`src/rtl/t02_mem_arbiter_if.sv`:
```
// ============================================================================
// Module      : t02_mem_arbiter_if
// Description : Client-side request/completion signals and the shared RAM bus
//               of the t02_mem_arbiter, bundled with an arbiter-side (master)
//               and an environment-side (slave) view.
// Revision    : 1.0 - initial release
// ============================================================================
`default_nettype none

interface t02_mem_arbiter_if #(
    parameter int NUM_CH = 2,
    parameter int ADDR_W = 32,
    parameter int DATA_W = 32
);
    // Client channels
    logic [NUM_CH-1:0]        ch_req;
    logic [NUM_CH-1:0]        ch_we;
    logic [NUM_CH*ADDR_W-1:0] ch_addr;
    logic [NUM_CH*DATA_W-1:0] ch_wdata;
    logic [DATA_W-1:0]        ch_rdata;
    logic [NUM_CH-1:0]        ch_ready;
    logic [NUM_CH-1:0]        ch_err;

    // Shared RAM bus
    logic [ADDR_W-1:0]        ramaddr;
    logic [DATA_W-1:0]        ramstore;
    logic                     Ren;
    logic                     Wen;
    logic [DATA_W-1:0]        ramload;
    logic                     busy_o;

    // Arbiter view
    modport master (
        input  ch_req, ch_we, ch_addr, ch_wdata, ramload, busy_o,
        output ch_rdata, ch_ready, ch_err, ramaddr, ramstore, Ren, Wen
    );

    // Clients and RAM bridge view
    modport slave (
        output ch_req, ch_we, ch_addr, ch_wdata, ramload, busy_o,
        input  ch_rdata, ch_ready, ch_err, ramaddr, ramstore, Ren, Wen
    );
endinterface

`default_nettype wire

```
`src/rtl/t02_mem_arbiter.sv`:
```
// ============================================================================
// Module      : t02_mem_arbiter
// Description : Round-robin arbiter placing NUM_CH memory clients onto one
//               shared RAM bus. One outstanding transaction, registered bus
//               outputs, one-cycle per-channel completion pulse.
//               Optional WAIT-state timeout: define T02_ARB_TIMEOUT_EN.
// Revision    : 1.0 - initial release
// ============================================================================
`default_nettype none

module t02_mem_arbiter #(
    parameter int NUM_CH      = 2,
    parameter int ADDR_W      = 32,
    parameter int DATA_W      = 32,
    parameter int TIMEOUT_CYC = 255
) (
    input  logic                      clk,
    input  logic                      nrst,
    input  logic                      enable,
    t02_mem_arbiter_if.master         bus,
    output logic [$clog2(NUM_CH)-1:0] grant_id
);

    localparam int GID_W = $clog2(NUM_CH);

    localparam logic [1:0] S_IDLE  = 2'd0;
    localparam logic [1:0] S_ISSUE = 2'd1;
    localparam logic [1:0] S_WAIT  = 2'd2;
    localparam logic [1:0] S_DONE  = 2'd3;

    logic [1:0]        r_state;
    logic [GID_W-1:0]  r_grant;
    logic              r_we;
    logic [ADDR_W-1:0] r_ramaddr;
    logic [DATA_W-1:0] r_ramstore;
    logic              r_ren;
    logic              r_wen;
    logic [DATA_W-1:0] r_rdata;
    logic [NUM_CH-1:0] r_ready;

    logic              w_found;
    logic [GID_W-1:0]  w_next;
    logic [GID_W-1:0]  w_idx;
    logic [ADDR_W-1:0] w_sel_addr;
    logic [DATA_W-1:0] w_sel_wdata;
    logic              w_sel_we;
    logic              w_timeout;

    // Round-robin scan: first requester above the last grant, wrapping around
    always_comb begin
        w_found = 1'b0;
        w_next  = r_grant;
        w_idx   = '0;
        for (int k = 1; k <= NUM_CH; k++) begin
            w_idx = GID_W'((int'(r_grant) + k) % NUM_CH);
            if (!w_found && bus.ch_req[w_idx]) begin
                w_found = 1'b1;
                w_next  = w_idx;
            end
        end
    end

    // Pick the winning channel's address, data and direction
    always_comb begin
        w_sel_addr  = '0;
        w_sel_wdata = '0;
        w_sel_we    = 1'b0;
        for (int i = 0; i < NUM_CH; i++) begin
            if (w_next == GID_W'(i)) begin
                w_sel_addr  = bus.ch_addr[i*ADDR_W +: ADDR_W];
                w_sel_wdata = bus.ch_wdata[i*DATA_W +: DATA_W];
                w_sel_we    = bus.ch_we[i];
            end
        end
    end

`ifdef T02_ARB_TIMEOUT_EN
    localparam int TO_W = (TIMEOUT_CYC > 1) ? $clog2(TIMEOUT_CYC + 1) : 1;

    logic [TO_W-1:0]   r_to_cnt;
    logic [NUM_CH-1:0] r_err;

    // WAIT-cycle counter; zero on entry to ISSUE, counts busy WAIT cycles
    always_ff @(posedge clk or negedge nrst) begin
        if (!nrst) begin
            r_to_cnt <= '0;
        end else if (r_state == S_WAIT) begin
            r_to_cnt <= r_to_cnt + 1'b1;
        end else begin
            r_to_cnt <= '0;
        end
    end

    // The last permitted busy WAIT cycle aborts the transaction
    assign w_timeout = (r_to_cnt == TO_W'(TIMEOUT_CYC - 1));

    // One-cycle error pulse for the channel whose transaction timed out
    always_ff @(posedge clk or negedge nrst) begin
        if (!nrst) begin
            r_err <= '0;
        end else begin
            r_err <= '0;
            if (r_state == S_WAIT && bus.busy_o && w_timeout) begin
                r_err[r_grant] <= 1'b1;
            end
        end
    end

    assign bus.ch_err = r_err;
`else
    logic [31:0] w_unused_timeout;

    assign w_unused_timeout = 32'(TIMEOUT_CYC);
    assign w_timeout        = 1'b0;
    assign bus.ch_err       = '0;
`endif

    // Main transaction FSM and registered bus/client outputs
    always_ff @(posedge clk or negedge nrst) begin
        if (!nrst) begin
            r_state    <= S_IDLE;
            r_grant    <= GID_W'(NUM_CH - 1);
            r_we       <= 1'b0;
            r_ramaddr  <= '0;
            r_ramstore <= '0;
            r_ren      <= 1'b0;
            r_wen      <= 1'b0;
            r_rdata    <= '0;
            r_ready    <= '0;
        end else begin
            r_ready <= '0;
            case (r_state)
                S_IDLE: begin
                    if (enable && w_found) begin
                        r_grant    <= w_next;
                        r_ramaddr  <= w_sel_addr;
                        r_ramstore <= w_sel_wdata;
                        r_we       <= w_sel_we;
                        r_ren      <= ~w_sel_we;
                        r_wen      <= w_sel_we;
                        r_state    <= S_ISSUE;
                    end
                end
                S_ISSUE: begin
                    // bus busy is not sampled on the first strobe cycle
                    r_state <= S_WAIT;
                end
                S_WAIT: begin
                    if (!bus.busy_o) begin
                        if (!r_we) begin
                            r_rdata <= bus.ramload;
                        end
                        r_ren            <= 1'b0;
                        r_wen            <= 1'b0;
                        r_ready[r_grant] <= 1'b1;
                        r_state          <= S_DONE;
                    end else if (w_timeout) begin
                        r_ren   <= 1'b0;
                        r_wen   <= 1'b0;
                        r_state <= S_IDLE;
                    end
                end
                S_DONE: begin
                    // completion cycle: no grant so clients may change requests
                    r_state <= S_IDLE;
                end
                default: begin
                    r_state <= S_IDLE;
                end
            endcase
        end
    end

    assign bus.ramaddr  = r_ramaddr;
    assign bus.ramstore = r_ramstore;
    assign bus.Ren      = r_ren;
    assign bus.Wen      = r_wen;
    assign bus.ch_rdata = r_rdata;
    assign bus.ch_ready = r_ready;
    assign grant_id     = r_grant;

endmodule

`default_nettype wire

```
`src/flat_wrapper.sv`:
```
// flat-port wrapper written by rule: the top's interface ports become plain ports
module t02_mem_arbiter_flat 
#(
    parameter int NUM_CH      = 2,
    parameter int ADDR_W      = 32,
    parameter int DATA_W      = 32,
    parameter int TIMEOUT_CYC = 255
)
  (clk, nrst, enable, grant_id, bus_ch_req, bus_ch_we, bus_ch_addr, bus_ch_wdata, bus_ramload, bus_busy_o, bus_ch_rdata, bus_ch_ready, bus_ch_err, bus_ramaddr, bus_ramstore, bus_Ren, bus_Wen);
  t02_mem_arbiter_if #(.NUM_CH(NUM_CH), .ADDR_W(ADDR_W), .DATA_W(DATA_W)) bus_i ();
  input  logic clk;
  input  logic nrst;
  input  logic enable;
  output logic [$clog2(NUM_CH)-1:0] grant_id;
  input wire logic [$bits(bus_i.ch_req)-1:0] bus_ch_req;
  input wire logic [$bits(bus_i.ch_we)-1:0] bus_ch_we;
  input wire logic [$bits(bus_i.ch_addr)-1:0] bus_ch_addr;
  input wire logic [$bits(bus_i.ch_wdata)-1:0] bus_ch_wdata;
  input wire logic [$bits(bus_i.ramload)-1:0] bus_ramload;
  input wire logic [$bits(bus_i.busy_o)-1:0] bus_busy_o;
  output wire logic [$bits(bus_i.ch_rdata)-1:0] bus_ch_rdata;
  output wire logic [$bits(bus_i.ch_ready)-1:0] bus_ch_ready;
  output wire logic [$bits(bus_i.ch_err)-1:0] bus_ch_err;
  output wire logic [$bits(bus_i.ramaddr)-1:0] bus_ramaddr;
  output wire logic [$bits(bus_i.ramstore)-1:0] bus_ramstore;
  output wire logic [$bits(bus_i.Ren)-1:0] bus_Ren;
  output wire logic [$bits(bus_i.Wen)-1:0] bus_Wen;
  assign bus_i.ch_req = bus_ch_req;
  assign bus_i.ch_we = bus_ch_we;
  assign bus_i.ch_addr = bus_ch_addr;
  assign bus_i.ch_wdata = bus_ch_wdata;
  assign bus_i.ramload = bus_ramload;
  assign bus_i.busy_o = bus_busy_o;
  assign bus_ch_rdata = bus_i.ch_rdata;
  assign bus_ch_ready = bus_i.ch_ready;
  assign bus_ch_err = bus_i.ch_err;
  assign bus_ramaddr = bus_i.ramaddr;
  assign bus_ramstore = bus_i.ramstore;
  assign bus_Ren = bus_i.Ren;
  assign bus_Wen = bus_i.Wen;
  t02_mem_arbiter #(.NUM_CH(NUM_CH), .ADDR_W(ADDR_W), .DATA_W(DATA_W), .TIMEOUT_CYC(TIMEOUT_CYC)) u_core (.clk(clk), .nrst(nrst), .enable(enable), .bus(bus_i), .grant_id(grant_id));
endmodule
```
`config.mk`:
```
export PLATFORM = asap7
export DESIGN_NAME = t02_mem_arbiter_flat
export DESIGN_NICKNAME = d
export VERILOG_FILES = /design/src/rtl/t02_mem_arbiter_if.sv /design/src/rtl/t02_mem_arbiter.sv /design/src/flat_wrapper.sv
export SDC_FILE = /design/constraint.sdc
export NUM_CORES = 1
export LEC_CHECK = 0
export ABC_AREA = 1
export BUFFER_PORTS_ARGS = -buffer_cell BUFx2_ASAP7_75t_R
export CORE_ASPECT_RATIO = 0.7
export CORE_MARGIN = 1.5
export CORE_UTILIZATION = 28
export CORNER = TC
export DETAILED_ROUTE_END_ITERATION = 10
export PLACE_DENSITY = 0.54
export SYNTH_ARGS = -nofsm -noshare
export SYNTH_HDL_FRONTEND = slang
export SYNTH_SLANG_ARGS = --single-unit
export TNS_END_PERCENT = 5
```
`constraint.sdc`:
```
# times in ps, capacitances in fF
create_clock -name clk -period 440 [get_ports clk]
set_clock_uncertainty 5 [all_clocks]
set_input_delay 88 -clock clk [delete_from_list [all_inputs] [get_ports clk]]
set_output_delay 88 -clock clk [all_outputs]
set_load 5 [all_outputs]
```
==> flow_summary_export.csv <==
group,metric,value,unit
sta,setup_viol,0,
sta,timing.final.crit_share,77.4,%
grt,gr-usage-m2,15.4,%
setup_path,path_max_fanout,65,
routing,drt_first_pass_iters,4,
setup_path,start_kind,"register",
clock_tree,cts_hold_buf,0,
sta,hold_slack,23.7,ps
pwr,cellPowerDensity,15200,nW/um^2
synthesis,yosysUniqueCellTypes,22,
finish,fin_util,36.8,%
grt,overflow,0,
finish,drive_above_1_share,31.5,%
clock_tree,cts_buffers,9,
die,die-area,427,sq um
setup_path,rrSetupSlack,100,ps
sta,fin_crit,340,ps
pwr,leakage,71.4,nW
job,drv_cap,0,
sta,slew_viol_final,0,
sta,hold_viol,0,
synthesis,synth-seq-cells,104,
clock_tree,cts_buffer_depth,2,
routing,wl,2510,um
synthesis,syn-instance-count,617,
synthesis,syn-cell-area,87.0,sq um
grt,grt.busiest_layer,"M2",
status,status,"finished, final reports clean",
grt,grt_max_degree,66,
finish,nNetsFinal,1137,
sta,slew-limit-headroom,32.2,%
clock_tree,htreeDepth,3,
synthesis,ys_warn_count,1,
sta,setup_tns,0,ps
placement,io_buffers,268,
routing,wl_per_cell,2.32,um
setup_path,crit_arrival,384,ps
grt,grtUsagem3,12.2,%
routing,vias,6790,
placement,dp_hpwl,1900,um
die,fp.dieH,17.7,um
placement,gp_congestion,0.518,
synthesis,synth.avg_cell_area,0.141,sq um
finish,n_antenna_cell,0,
pwr,total_power,1.71,mW
synthesis,synth_common_cells,"197 x OAI21x1, 109 x INVx1, 104 x DFFASRHQNx1",
sta,worstMarginPinSlew,217,ps
setup_path,worst_setup_path_end_kind,"register",
synthesis,synth-seq-area-share,45.3,%
die,core,306,sq um
setup_path,critical_path_required,484,ps
finish,syn2layout_area_growth,29.6,%
sta,fmax,2940,MHz
synthesis,synth_area_leaders,"DFFASRHQNx1 45%, OAI21x1 26%, NOR2x1 7.1%",
synthesis,yosysTopAreaCell,"DFFASRHQNx1",
clock_tree,cts_sinks,104,
synthesis,async_flop_share,100,%
clock_tree,clk_pin_slew,30,ps
routing,drc,0,
routing,drt_iter0_markers,85,
clock_tree,clock_latency,70,ps
die,num_io_pins,271,
synthesis,yosysMostFrequentCell,"OAI21x1",
pwr,vdd.ir_drop.worst,4.92,mV
grt,grt_use_total,7.12,%
clock_tree,cts_root_buffer,"BUFx4",
sta,rsz0062_at_grt,"no",
finish,fillCellCount,1585,
die,chipWidth,24.1,um
clock_tree,cts_tree,"built",
synthesis,ys.flop_type,"DFFASRHQNx1",
grt,grt_pass1_wl,3800,um
routing,routed_via_density,6.28,
grt,grt_pass1_vias,6422,
setup_path,worstSetupPathType,"reg -> reg",
clock_tree,post-cts-setup-buffers,0,
hold_path,hold_path_class,"in -> async",
die,rows,54,
routing,detail-route-antenna-nets,0,
clock_tree,cts_resized,0,
die,initial_core_util,28.4,%
synthesis,synth_top_area_share,45.3,%
grt,use_m4,4.33,%
power by group:
group	total (mW)	switching (mW)	internal [mW]	leakage (nW)
logic	1.05	0.728	0.322	51.9
clock network	0.157	0.102	0.0554	2.00
registers	0.504	0.0459	0.458	17.5
total	1.71	0.876	0.835	71.4
per-layer routing:
metal,routed length [um],part of all wire (%),vias to the layer above
M1,-,-,2562
M2,947,38,3602
M3,1050,42,440
M4,307,12,182
M5,203,8.1,2
M6,0,0,2
M7,0,0,-
registers in the layout, indices dropped and copies added (netlist names), 2 cells and up:
signal	count
u_core.r_state	2
u_core.bus.ramstore	32
u_core.bus.ch_rdata	32
u_core.bus.ch_ready	2
u_core.bus.ramaddr	32
through the flow:
stage / setup slack (ps) / instances / instance area, sq um
2_1_floorplan: 192 / 721 / 91.6
3_3_place_gp: 115 / 1066 / 111
3_5_place_dp: 110 / 1066 / 111
4_1_cts: 107 / 1082 / 113
5_1_grt: 90.1 / 1082 / 113
6_report: 99.7 / 1082 / 113
worst max-delay path, stage by stage, from the launching register on:
cell         delay, ps
DFFASRHQNx1        107
INVx6               24
NAND2x2             15
NAND2x2             19
BUFx6f              41
OAI21x1             28
OAI21x1             19
layout by cell type (no fill, tap or decap):
cell | synthesis | layout
BUFx10 | 0 | 1
NAND2x2 | 3 | 3
NOR2x2 | 2 | 2
TIELOx1 | 1 | 2
XOR2x2 | 1 | 1
CKINVDCx5p33 | 0 | 1
DFFASRHQNx1 | 104 | 104
INVx1 | 109 | 109
INVx3 | 0 | 2
NOR3x1 | 1 | 1
INVx5 | 1 | 3
BUFx6f | 7 | 10
OAI21x1 | 197 | 197
INVx6 | 1 | 1
AOI21x1 | 4 | 4
BUFx3 | 3 | 6
AO21x1 | 33 | 33
NAND2x1 | 8 | 8
TIEHIx1 | 1 | 104
AND3x1 | 34 | 34
NOR2x1 | 71 | 71
BUFx4 | 1 | 9
BUFx2 | 25 | 268
kinds of logic (layout without fill, tap and decap cells):
| group | Yosys count | in the layout | share of synthesized area (%) |
|---|---|---|---|
| XOR/XNOR | 1 | 1 | 0.184 |
| AND/OR/NAND/NOR | 119 | 119 | 12.4 |
| flip-flops | 104 | 104 | 45.3 |
| other | 2 | 106 | 0.101 |
| AO/OA/AOI/OAI | 234 | 234 | 30.3 |
| buffers and inverters | 157 | 410 | 11.8 |
final cells by class:
type                       instances  area (sq um)  area share (%)
multi-input combinational        354          37.3            33.0
timing repair buffer             283          21.4            19.0
sequential                       104          39.4            35.0
tap                              108          3.15            2.79
clock inverter                     5         0.671           0.595
inverter                         111          4.99            4.42
tie                              106          4.64            4.11
clock buffer                      11          1.20            1.06
path summary, 6_finish.rpt:
kind / startpoint / endpoint / cells after the start
min in group clk: bus_ch_wdata[37] / u_core.bus.ramstore[5] / 3
max in group asynchronous: nrst / u_core.bus.ramstore[11] / 2
min reg2reg: u_core.bus.ramstore[14] / u_core.bus.ramstore[14] / 3
max reg2reg: u_core.grant_id / u_core.bus.ramstore[2] / 6
min: nrst / u_core.bus.ch_rdata[0] / 1
max: u_core.grant_id / u_core.bus.ramstore[2] / 6
No activity file was read; power rests on OpenSTA's default activity.
